File: config.mk
export PLATFORM = asap7
export DESIGN_NAME = generate_lights
export DESIGN_NICKNAME = d
export VERILOG_FILES = /design/src/rtl/game_pkg.sv /design/src/rtl/lfsr16.sv /design/src/rtl/generate_lights.sv
export SDC_FILE = /design/constraint.sdc
export NUM_CORES = 1
export LEC_CHECK = 0
export BUFFER_PORTS_ARGS = -buffer_cell BUFx2_ASAP7_75t_R
export CORE_UTILIZATION = 45
export CORNER = WC
export CTS_BUF_LIST = BUFx16f_ASAP7_75t_R
export DETAILED_ROUTE_END_ITERATION = 12
export GPL_ROUTABILITY_DRIVEN = 0
export MAX_ROUTING_LAYER = M5
export PLACE_DENSITY = 0.76
export SLEW_MARGIN = 20
export SYNTH_ARGS = -nofsm -noshare
export SYNTH_HDL_FRONTEND = slang
export SYNTH_SLANG_ARGS = --single-unit
File: constraint.sdc
# times in ps, capacitances in fF
create_clock -name clk -period 2040 [get_ports clk]
set_input_delay 408 -clock clk [delete_from_list [all_inputs] [get_ports clk]]
set_output_delay 408 -clock clk [all_outputs]
set_load 0.5 [all_outputs]
File: src/rtl/game_pkg.sv
// Shared types and helpers for the LED-matrix game.
// Provides the 16x16 plane type, the grid size and a pipe-column builder.
package game_pkg;

   localparam int unsigned GRID_N = 16;

   // [row][col]: row 0 is the top row, col 0 is the right edge
   typedef logic [GRID_N-1:0][GRID_N-1:0] pixel_plane_t;
   typedef logic [GRID_N-1:0]             pixel_col_t;

   // One pipe column: lit everywhere except rows gap_top .. gap_top+gap_h-1
   function automatic pixel_col_t pipe_column(input logic [7:0] gap_top,
                                              input logic [7:0] gap_h);
      pixel_col_t col;
      col = '0;
      for (int r = 0; r < GRID_N; r++) begin
         col[r] = (8'(r) < gap_top) || (8'(r) >= (gap_top + gap_h));
      end
      return col;
   endfunction

endpackage

File: src/rtl/lfsr16.sv
// 16-bit Fibonacci LFSR, taps 16,14,13,11, shifting left when enabled.
// Ports: clk, reset (async active-low, loads SEED), enable (advance one step),
//        state (current 16-bit register value).
module lfsr16 #(
   parameter logic [15:0] SEED = 16'hACE1
) (
   input  logic        clk,
   input  logic        reset,
   input  logic        enable,
   output logic [15:0] state
);

   logic feedback;

   assign feedback = state[15] ^ state[13] ^ state[12] ^ state[10];

   // A nonzero seed can never reach the all-zero lock-up state
   always_ff @(posedge clk or negedge reset) begin
      if (!reset) begin
         state <= SEED;
      end else if (enable) begin
         state <= {state[14:0], feedback};
      end
   end

endmodule

File: src/rtl/generate_lights.sv
// Pipe/obstacle generator for the 16x16 Flappy-Bird LED matrix.
// Scrolls a field of vertical pipes (each with a pseudo-random gap) from the
// right edge (col 0) leftwards and flags pipes in the bird column.
// Ports: clk, reset (async active-low), GrnPixels (green plane [row][col]),
//        RedPixels (always zero), out (1 while column BIRD_COL holds any pixel).
module generate_lights
   import game_pkg::*;
#(
   parameter int unsigned SCROLL_DIV   = 1,
   parameter int unsigned PIPE_SPACING = 6,
   parameter int unsigned GAP_H        = 4,
   parameter int unsigned BIRD_COL     = 13,
   parameter logic [15:0] LFSR_SEED    = 16'hACE1
) (
   input  logic         clk,
   input  logic         reset,
   output pixel_plane_t GrnPixels,
   output pixel_plane_t RedPixels,
   output logic         out
);

   localparam int unsigned DIV_W   = (SCROLL_DIV > 1) ? $clog2(SCROLL_DIV) : 1;
   localparam int unsigned SPAWN_W = $clog2(PIPE_SPACING);
   localparam logic [7:0]  GAP_MOD = 8'(GRID_N + 1 - GAP_H);
   localparam logic [7:0]  GAP_LEN = 8'(GAP_H);

   logic [DIV_W-1:0]   div_cnt;
   logic               tick;
   logic [SPAWN_W-1:0] spawn_cnt;
   logic [15:0]        lfsr;
   logic               lfsr_unused;
   logic [7:0]         gap_top;
   pixel_col_t         newcol;

   assign tick = (div_cnt == DIV_W'(SCROLL_DIV - 1));

   // Scroll-rate divider
   always_ff @(posedge clk or negedge reset) begin
      if (!reset) begin
         div_cnt <= '0;
      end else if (tick) begin
         div_cnt <= '0;
      end else begin
         div_cnt <= div_cnt + DIV_W'(1);
      end
   end

   // Gap source; advances on every scroll step, pipe or not
   lfsr16 #(
      .SEED (LFSR_SEED)
   ) u_lfsr (
      .clk    (clk),
      .reset  (reset),
      .enable (tick),
      .state  (lfsr)
   );

   // Only the low byte picks the gap
   assign lfsr_unused = ^lfsr[15:8];

   // Column entering at the right edge: a pipe when the spacing counter is 0
   always_comb begin
      gap_top = lfsr[7:0] % GAP_MOD;
      newcol  = '0;
      if (spawn_cnt == '0) begin
         newcol = pipe_column(gap_top, GAP_LEN);
      end
   end

   // Pipe spacing counter
   always_ff @(posedge clk or negedge reset) begin
      if (!reset) begin
         spawn_cnt <= '0;
      end else if (tick) begin
         if (spawn_cnt == '0) begin
            spawn_cnt <= SPAWN_W'(PIPE_SPACING - 1);
         end else begin
            spawn_cnt <= spawn_cnt - SPAWN_W'(1);
         end
      end
   end

   // Shift array: each row moves one column left, col 15 falls off
   always_ff @(posedge clk or negedge reset) begin
      if (!reset) begin
         GrnPixels <= '0;
      end else if (tick) begin
         for (int r = 0; r < GRID_N; r++) begin
            GrnPixels[r] <= {GrnPixels[r][GRID_N-2:0], newcol[r]};
         end
      end
   end

   assign RedPixels = '0;

   // Bird-column occupancy, straight from the registered plane
   always_comb begin
      out = 1'b0;
      for (int r = 0; r < GRID_N; r++) begin
         out = out | GrnPixels[r][BIRD_COL];
      end
   end

endmodule

Yosys cells after proc, flatten, opt, wreduce, memory -nomap -nowiden:

Index checks and enable logic that the tools add are counted.

* $lt $le $gt $ge: 32
* muxes and demuxes: 3
* divide/modulo/power cells: 1
* reduce and logical (&&, ||, !) cells: 17
* bitwise gates (word level): 18
* $add $sub $neg: 3

Operators by type and width (count)
* $ge A4 B8 Y1 const A: 8
* $lt A4 B8 Y1 const A: 8
* $ge A3 B8 Y1 const A: 4
* $lt A3 B8 Y1 const A: 4
* $ge A1 B8 Y1 const A: 2
* $ge A2 B8 Y1 const A: 2
* $logic_or A1 B1 Y1: 16
* $lt A1 B8 Y1 const A: 2
* $lt A2 B8 Y1 const A: 2
* $mux W16: 1
* $or A1 B1 Y1: 15
* $add A8 B3 Y8 const B: 1
* $mod A8 B4 Y8 const B: 1
* $logic_not A3 Y1: 1
* $mux W3: 1
* $sub A3 B1 Y3 const B: 1
* $xor A1 B1 Y1: 3
* $add A1 B1 Y1 const B: 1
* $mux W1: 1

* output and inout port bits: 513
* bits in registers: 276
* input bits: 2
* word-level logic and storage cells: 93

Depth between registers and ports, before layout:

Gate-level depths: netlist of the first run.

* word-level depth: 15
* depth in mapped cells: 14
* gate-level depth less buffers: 10

By module:

A second synthesis of the first run with hierarchy kept.

* cells, all modules: 1033
* area total of the unflattened synthesis: 158.251 um2

By module, submodules not included
* generate_lights: cells an instance 961, sequential area each 98.182 um2, instances 1, area an instance 147.593 um2
* lfsr16: cells an instance 72, sequential area each 6.065 um2, instances 1, area an instance 10.658 um2

Least setup slack after synthesis of the first run:

No wires, ideal clock.

* path kind: register -> register
* start point: register u_lfsr.state[2]
* end point: register GrnPixels[128] in the netlist's numbering
* stages on the path, launching flop included: 14
* required time: 2007.6 ps
* slack: 1368.1 ps
* data arrival time: 639.5 ps
* path buffers: 4
* setup time: 32.4 ps
* period minus slack after synthesis: 671.9 ps
* cell sequence: DFFASRHQNx1 BUFx4f OA31x2 OA21x2 OR4x1 BUFx2 OA211x2 AOI22x1 OA21x2 AOI211x1 BUFx3 NAND3x1 OA211x2 BUFx6f

* word-level cells in the longest chain between the ends: 5
* elaborated cells on any way between the ends: 6
* classes of those cells: 1 x add/sub; 1 x div; 2 x order compare; 1 x mux; 1 x reduce/logical

RTL lines
* start, declared: RTL line lfsr16.sv:10 `output logic [15:0] state`
* start signal, assigned: RTL line lfsr16.sv:22 `state <= {state[14:0], feedback};`
* $mod A8 B4 Y8 *: RTL line generate_lights.sv:63 `gap_top = lfsr[7:0] % GAP_MOD;`
* $add A8 B3 Y8: RTL line game_pkg.sv:17 `col[r] = (8'(r) < gap_top) || (8'(r) >= (gap_top + gap_h));`
* $ge A4 B8 Y1: RTL line game_pkg.sv:17
* $logic_or A1 B1 Y1 *: RTL line game_pkg.sv:17
* $mux W16 *: RTL line generate_lights.sv:65 `if (spawn_cnt == '0) begin`
* via newcol[8]: RTL line generate_lights.sv:33 `pixel_col_t newcol;`
* end signal, assigned by index: RTL line generate_lights.sv:89 `GrnPixels[r] <= {GrnPixels[r][GRID_N-2:0], newcol[r]};`
* end, declared: RTL line generate_lights.sv:17 `output pixel_plane_t GrnPixels,`

Mark *: on every way through the listed nets, which the timed path passes. The rest lies on a longest branch.
A chain may end at the register's enable or synchronous reset.

Worst setup path in the final report of the first run:

* start point: register u_lfsr.state[3]
* end point: register GrnPixels[0] in the netlist's numbering

* word-level cells in the longest chain between the ends: 5
* elaborated cells on any way between the ends: 6
* classes of those cells: 1 x add/sub; 1 x div; 2 x order compare; 1 x mux; 1 x reduce/logical

RTL lines (RTL line)
* $mod A8 B4 Y8 *: generate_lights.sv:63
* $add A8 B3 Y8: game_pkg.sv:17
* $ge A1 B8 Y1: game_pkg.sv:17
* $logic_or A1 B1 Y1 *: game_pkg.sv:17
* $mux W16 *: generate_lights.sv:65
* via newcol[0]: generate_lights.sv:33

Marked as above.

==> results.cfg, run 1 <==
[clock_tree]
clock_sinks = 275
clockBufferDepth = 3
cts_inserted_buffers = 16
cts.clk_slew.worst_paths_ps = 24
cts_tree = done
htree_levels = 1
cts_resized = 0
root_buffer = BUFx16f
clk_latency_ps = 96
cts_setup_buffers = 0
ctsHoldBuffers = 0

[yosys]
synth_top_cells_by_area = DFFASRHQNx1, BUFx2, INVx1, OA21x2, NAND2x1
synth_commonest_cells = DFFASRHQNx1, INVx1, BUFx2
synth_flop_cell = DFFASRHQNx1
avgSynthCellArea_um2 = 0.157
ys_ff_latch = 275
synth-async-reset-ratio_pct = 100
yosysWarnings = 1
yosysTopAreaCell = DFFASRHQNx1
ys_seq_area_share_pct = 67.5
synth_top_area_share_pct = 67.5
synth_cell_types = 37
netlist_instances = 986
synth_most_common_cell = DFFASRHQNx1
syn-cell-area_um2 = 154

[grt]
m2_usage_pct = 18.0
grt_pass1_vias = 8390
grt_start_max_net_pins = 100
grt-busiest-layer = M2
globalRouteTotalUtil_pct = 10.9
m4_usage_pct = 3.43
grt_pass1_wl_um = 4540
grt.overflow.total = 0
grtUsagem3_pct = 16.2

[critical_path]
critical_path_class = reg2reg
cp-end-kind = flop
worstPathRequired_ps = 2100
cp-start-kind = flop
crit_arrival_ps = 873
crit_fanout = 8

[timing]
fin_crit_sh_pct = 39.8
setup_viol = 0
fin_crit_ps = 813
report.final.slew_viol_count = 0
max_freq_mhz = 1230
tightest_slew_ps = 243
hold_ws_ps = 60.8
fin_ws_ps = 1227
skew_ps = 9.32
grt_setup_unrepaired = false
max_slew_margin_pct = 24.0
tns_ps = 0
final-hold-violation-count = 0

[floorplan]
die_width_um = 20.5
die_area_um2 = 421
die_h_um = 20.5
core_area_um2 = 339
pin_count = 515
initial_core_util_pct = 45.5
rows = 68

[power]
p_leak_nw = 1820
power_density_nw_per_um2 = 917
vdd_drop_max_v = 0.000522

[final_layout]
drive_gt1_share_pct = 23.5
final_design_area_no_fill_um2 = 187
nets = 1528
fin_cells = 1671
antenna_cells = 0
areaGrowthSynthToFinish_pct = 21.0
nFillCells = 1672

[route]
wl_m2_um = 953
vias_per_cell = 5.49
wl_m3_um = 1430
avgRoutedWirePerCell_um = 1.82
ant_nets = 0
drc = 0
num_vias = 9179
first_pass_iters = 4
wl_m4_um = 378
drt_wl_total_um = 3040
drtIter0Drc = 360

[placement]
portBuffers = 258
dp_hpwl_um = 2440
place_inst = 1642
place_area_um2 = 180
pre_cts_ws_ps = 1204

[run]
maxCapViolations = 0

[min_path]
hold_path_class = reg2reg

[outcome]
outcome = finished, final reports clean
-- cell type report --
cell class	count	area, um^2	area share [%]
repair buffers	265	19.7	10.5
multi-input cells	163	17.4	9.31
inverters	274	12.1	6.48
clock inverters	10	0.846	0.452
clock buffers	17	5.45	2.92
well taps	136	3.97	2.12
flip-flops and latches	275	104	55.8
tie cells	531	23.2	12.4
-- where the power goes --
| part | internal, mW | switching, mW | leakage [nW] | total [mW] |
|---|---|---|---|---|
| combinational | 0.000196 | 0.00693 | 1140 | 0.00827 |
| clock | 0.0462 | 0.0413 | 128 | 0.0876 |
| sequential | 0.0750 | 0 | 550 | 0.0756 |
-- worst paths after layout --
check / start / to / slack, ps / depth (start not counted)
worst max-delay path: u_lfsr.state[3] / GrnPixels[0] / 1227 / 14
worst min-delay path: GrnPixels[39] / GrnPixels[40] / 61 / 1
worst max register to register: u_lfsr.state[3] / GrnPixels[0] / 1227 / 14
worst min register to register: GrnPixels[39] / GrnPixels[40] / 61 / 1
max in group asynchronous: reset / u_lfsr.state[13] / 1283 / 3
min in group asynchronous: reset / GrnPixels[123] / 334 / 1
-- kinds of logic after synthesis --
| group | Yosys count | share of synthesized area, % |
|---|---|---|
| buf+inv | 546 | 21.2 |
| flops | 275 | 67.5 |
| simple gates | 85 | 5.27 |
| compound gates | 70 | 5.16 |
| xor+xnor | 8 | 0.831 |
| other cells | 2 | 0.0567 |
-- metrics by stage --
step           power, mW  utilization (%)
4_1_cts            0.172             55.1
2_1_floorplan     0.0886                -
6_report           0.171             55.1
3_5_place_dp      0.0849             53.2
5_1_grt            0.177             55.1
3_3_place_gp      0.0848             53.1
-- cell usage in the layout (no fill, tap or decap), types with 7 or more instances in the layout --
cell type / n
INVx1: 270
NOR2x1: 9
BUFx2: 257
TIELOx1: 256
AND3x1: 10
AO21x1: 17
DFFASRHQNx1: 275
OR3x1: 11
OA21x2: 22
INVx2: 8
OA211x2: 9
BUFx16f: 17
AND4x1: 7
AND2x2: 11
TIEHIx1: 275
NAND2x1: 19
-- state kept, by name, indices dropped and copies added (netlist names) --
signal,flops
spawn_cnt,3
u_lfsr.state,16
GrnPixels,256
-- per-layer routing --
layer	vias to the layer above	part of all wire, %
M3	886	47
M4	379	12
M7	-	0
M5	0	9.2
M6	0	0
M1	3111	-
M2	4803	31
-- worst max-delay path, stage by stage, from the launching register on --
cell and delay (ps):
DFFASRHQNx1 138, BUFx6f 53, BUFx4f 38, OR2x6 45, OR3x1 46, OA211x2 59, OA21x2 51, AND3x2 40
AOI211x1 52, NOR2x1 47, AOI211x1 42, BUFx3 48, BUFx3 40, OR2x2 39, OA21x2 33
Note: power is estimated with default switching activity, not from simulation.
==> run 2, diff against run 1 <==
Clock period 2040 ps to 840 ps, I/O delays scaled along.
==> run 2 against run 1 <==
Against the previous run: maximum frequency grew 3.7%; power rose by 140%; combinational power grew 120%; final area is 0.21% higher.
==> results.cfg, run 2 (same netlist as run 1, synthesis figures left out) <==
[outcome]
outcome = finished, final reports clean

[critical_path]
critical_path_class = reg2reg
critical_path_buf_inv_count = 1
path_cells = BUFx2 -> OR3x1 -> AO21x1 -> AND3x1 -> AO21x2 -> AND3x2 -> AOI211x1 -> NOR2x1 -> AOI211x1 -> OR2x2 -> OA211x2
slowest_delay_ps = 158
cp-end-kind = flop
worstPathRequired_ps = 906
cp-start-kind = flop
crit_path_frequent_cell = AOI211x1
cp_slowest_cell = DFFASRHQNx1
path_depth = 11
crit_arrival_ps = 850
reg2reg_depth = 11
crit_fanout = 13
critPathTopFamily = compound AO/OA/AOI/OAI gates

[power]
fin_total_pwr_uw = 417
power_density_nw_per_um2 = 2230
vdd_drop_max_v = 0.00122
p_leak_nw = 1820

[timing]
fin_crit_sh_pct = 93.3
grt_setup_unrepaired = false
tns_ps = 0
report.final.slew_viol_count = 0
hold_ws_ps = 63.3
fin_ws_ps = 55.9
max_freq_mhz = 1280
fin_crit_ps = 784
skew_ps = 8.98
max_slew_margin_pct = 30.9
setup_viol = 0
tightest_slew_ps = 221
final-hold-violation-count = 0

[clock_tree]
clk_latency_ps = 96
cts_resized = 0
ctsHoldBuffers = 0
cts.clk_slew.worst_paths_ps = 23
htree_levels = 1
cts_setup_buffers = 0
clock_sinks = 275
root_buffer = BUFx16f
clockBufferDepth = 3
cts_inserted_buffers = 16
cts_tree = done

[final_layout]
most-common-layout-cells = DFFASRHQNx1, TIEHIx1, INVx1
largest_reg_flops = 256
antenna_cells = 0
drive_gt1_share_pct = 23.9
final-seq-area_um2 = 104
areaGrowthSynthToFinish_pct = 21.3
nets = 1534
reg.largest.list = GrnPixels: 256 flops, u_lfsr.state: 16 flops, spawn_cnt: 3 flops
final_core_util_pct = 55.2
multi_input_area_um2 = 17.4
nFillCells = 1643
fin_cells = 1677
largest_register = GrnPixels
final_design_area_no_fill_um2 = 187

[placement]
place_inst = 1650
pre_cts_ws_ps = 65.5
place_area_um2 = 181
dp_hpwl_um = 2470
portBuffers = 258

[run]
maxCapViolations = 0

[grt]
grt_pass1_wl_um = 4620
grt_pass1_vias = 8599
m2_usage_pct = 18.3
m4_usage_pct = 3.00
grtUsagem3_pct = 16.7
grt_start_max_net_pins = 83
grt-busiest-layer = M2
globalRouteTotalUtil_pct = 11.1
grt.overflow.total = 0

[floorplan]
rows = 68
pin_count = 515
die_width_um = 20.5
die_h_um = 20.5
die_area_um2 = 421
initial_core_util_pct = 45.5
core_area_um2 = 339

[route]
wl_m3_um = 1450
first_pass_iters = 4
drtIter0Drc = 306
drc = 0
drt_wl_total_um = 3080
ant_nets = 0
wl_m2_um = 970
num_vias = 9280
wl_m4_um = 362
avgRoutedWirePerCell_um = 1.84
vias_per_cell = 5.53

[min_path]
hold_path_class = reg2reg
whs_path_depth = 1
run 2: cell count changes in the layout (fill, tap and decap cells not counted), sizes merged:
cell,before,now
BUF,282,288
run 2: path summary, 6_finish.rpt:
kind,slack (ps),to,startpoint
min in group asynchronous,96,GrnPixels[124],reset
setup reg to reg,56,GrnPixels[144],u_lfsr.state[3]
setup / recovery,56,GrnPixels[144],u_lfsr.state[3]
hold / removal,63,GrnPixels[185],GrnPixels[184]
hold reg to reg,63,GrnPixels[185],GrnPixels[184]
max in group asynchronous,525,GrnPixels[75],reset
run 2: layer usage:
metal	share of wire (%)	vias to the layer above
M1	-	3123
M2	32	4861
M3	47	916
M4	12	380
M5	9.6	0
M6	0	0
M7	0	-
run 2: area by class of cell:
type / count / share of cell area [%]
Inverter: 274 / 6.47
Multi-Input combinational cell: 163 / 9.29
Tap cell: 136 / 2.12
Sequential cell: 275 / 55.7
Tie cell: 531 / 12.4
Clock buffer: 17 / 2.91
Timing Repair Buffer: 271 / 10.7
Clock inverter: 10 / 0.506
run 2: where the power goes:
part	internal [mW]	total [mW]	switching (mW)
Sequential	0.182	0.183	0
Combinational	0.000565	0.0186	0.0169
Clock	0.113	0.216	0.102
Total	0.296	0.417	0.119
==> run 3, diff against run 2 <==
Settings changed: CORE_UTILIZATION 45 to 50, PLACE_DENSITY 0.76 to 0.82, SYNTH_HIERARCHICAL set to 1, SYNTH_MINIMUM_KEEP_SIZE set to 0.
==> run 3 against run 2 <==
Against the previous run: sequential share of layout area fell by 0.85 points; power rose by 62%; final area rose by 1.6%; worst setup slack improved by 8.5 ps; worst hold slack improved by 0.17 ps; global-route usage rose by 1.6 points; critical path type unchanged; largest cell class unchanged.
==> results.cfg, run 3 <==
[min_path]
whs_path_depth = 1
hold_path_end = GrnPixels[76]
worstHoldStart = GrnPixels[75]
hold_path_class = reg2reg

[power]
power_frac_comb_pct = 31.5
power_density_nw_per_um2 = 3540
clockPowerShare_pct = 31.6
switching_share_pct = 35.3
seq_power_share_pct = 36.9
p_leak_nw = 1710
switching_power_uw = 238
power.internal_uw = 434
fin_total_pwr_uw = 674
vdd_drop_max_v = 0.00184

[clock_tree]
htree_levels = 1
cts_inserted_buffers = 16
clk_latency_ps = 96
cts_tree = done
clockBufferDepth = 3
clock_sinks = 275
cts_resized = 0
cts.clk_slew.worst_paths_ps = 25
cts_setup_buffers = 0
root_buffer = BUFx16f
ctsHoldBuffers = 0

[floorplan]
core_area_um2 = 311
pin_count = 515
rows = 65
die_area_um2 = 392
initial_core_util_pct = 50.9
die_width_um = 19.8
die_h_um = 19.8

[run]
maxCapViolations = 0

[critical_path]
crit_arrival_ps = 835
reg2reg_depth = 10
critical_path_class = reg2reg
cp-end-kind = flop
slowest_delay_ps = 114
cp_slowest_cell = INVx1
critPathTopFamily = compound AO/OA/AOI/OAI gates
crit_fanout = 19
worstPathRequired_ps = 899
crit_path_frequent_cell = OA211x2
critical_path_buf_inv_count = 1
cp-start-kind = flop
rrSetupSlack_ps = 64
r2r_start = u_lfsr/state[5]
rr_endpoint = GrnPixels[80]
path_cells = INVx1 -> NOR2x1 -> OA211x2 -> AO221x1 -> AND3x2 -> OR5x1 -> OA211x2 -> AND2x4 -> NAND2x2 -> OA211x2

[final_layout]
nFillCells = 1464
areaGrowthSynthToFinish_pct = 20.2
most-common-layout-cells = INVx1, TIEHIx1, DFFASRHQNx1
final-seq-area_um2 = 104
multi_input_area_um2 = 20.6
final_core_util_pct = 61.2
largest_register = GrnPixels
nets = 1570
drive_gt1_share_pct = 23.0
antenna_cells = 0
largest_reg_flops = 256
reg.largest.list = GrnPixels: 256 flops, u_lfsr/state: 16 flops, spawn_cnt: 3 flops
final_design_area_no_fill_um2 = 190
mostFrequentLayoutCell = INVx1

[timing]
setup_viol = 0
report.final.slew_viol_count = 0
tightest_slew_ps = 227
tns_ps = 0
skew_ps = 9.84
fin_ws_ps = 64.4
final-hold-violation-count = 0
fin_crit_sh_pct = 92.3
max_freq_mhz = 1290
fin_crit_ps = 776
max_slew_margin_pct = 29.1
grt_setup_unrepaired = false

[route]
drc = 0
vias_per_cell = 5.64
ant_nets = 0
wl_m4_um = 530
num_vias = 9629
first_pass_iters = 4
drtIter0Drc = 398
drt_wl_total_um = 3320
wl_m3_um = 1530
wl_m2_um = 936
avgRoutedWirePerCell_um = 1.95

[yosys]
yosysWarnings = 33
synth_cell_types = 44
avgSynthCellArea_um2 = 0.153
synth_top_cells_by_area = DFFASRHQNx1, BUFx2, INVx1, OA21x2, NAND2x1
synth_top_area_share_pct = 65.9
synth_flop_cell = DFFASRHQNx1
synth_commonest_cells = INVx1, DFFASRHQNx1, BUFx2
synth-async-reset-ratio_pct = 100
netlist_instances = 1033
yosysTopAreaCell = DFFASRHQNx1
ys_seq_area_share_pct = 65.9
synth_most_common_cell = INVx1
ys_ff_latch = 275
syn-cell-area_um2 = 158

[grt]
m4_usage_pct = 4.57
grt-busiest-layer = M2
grtUsagem3_pct = 19.0
grt_pass1_vias = 8979
m2_usage_pct = 20.3
grt_pass1_wl_um = 4790
grt.overflow.total = 0
grt_start_max_net_pins = 66
globalRouteTotalUtil_pct = 12.7

[placement]
pre_cts_ws_ps = 79.7
portBuffers = 258
place_area_um2 = 184
dp_hpwl_um = 2700

[outcome]
outcome = finished, final reports clean
-- run 3: worst max-delay path by stage --
stage | from | endpoint | cells past startpoint
after floorplan | u_lfsr/state[7] | GrnPixels[160] | 13
after global placement | u_lfsr/state[5] | GrnPixels[160] | 10
after detailed placement | u_lfsr/state[5] | GrnPixels[96] | 10
after CTS | u_lfsr/state[5] | GrnPixels[160] | 10
after global routing | u_lfsr/state[5] | GrnPixels[80] | 10
final | u_lfsr/state[5] | GrnPixels[80] | 10
-- run 3: layer usage --
metal / vias to the layer above / share of wire, %
M1: 3253 / -
M2: 5010 / 28
M3: 991 / 46
M4: 375 / 16
M5: 0 / 9.8
M6: 0 / 0
M7: - / 0
-- run 3: logic make-up (layout without fill, tap and decap cells) --
group           Yosys count  in the layout  share of synthesized area, %
other cells               3            535                        0.0829
simple gates             95             95                          5.65
buf+inv                 565            577                          21.0
xor+xnor                 10             10                          1.05
compound gates           85             85                          6.33
flops                   275            275                          65.9
-- run 3: power groups by stage --
| stage | Combinational (mW) | Sequential, mW | Clock [mW] |
|---|---|---|---|
| floorplan | 0.180 | 0.251 | 0 |
| global placement | 0.204 | 0.253 | 0 |
| detailed placement | 0.208 | 0.253 | 0 |
| CTS | 0.209 | 0.249 | 0.216 |
| global route | 0.223 | 0.250 | 0.224 |
| finish | 0.212 | 0.249 | 0.213 |
-- run 3: cell type report --
type | instances | area share [%]
flip-flops and latches | 275 | 54.8
repair buffers | 265 | 10.3
multi-input cells | 190 | 10.8
well taps | 130 | 1.99
tie cells | 535 | 12.3
clock inverters | 10 | 0.353
inverters | 285 | 6.56
clock buffers | 17 | 2.87
-- run 3: through the flow --
stage / hold WS (ps) / instances
6_report: 63.5 / 1707
4_1_cts: 63.4 / 1707
2_1_floorplan: 71.3 / 1565
3_5_place_dp: 71.0 / 1680
3_3_place_gp: 70.6 / 1680
5_1_grt: 66.4 / 1707
-- run 3: worst register-to-register path, delay by kind of cell, from the launching register on --
| kind | cells | stage delay (ps) |
|---|---|---|
| AO/OA/AOI/OAI | 4 | 273 |
| AND/OR/NAND/NOR | 5 | 254 |
| flip-flops | 1 | 98 |
| buffers and inverters | 1 | 115 |
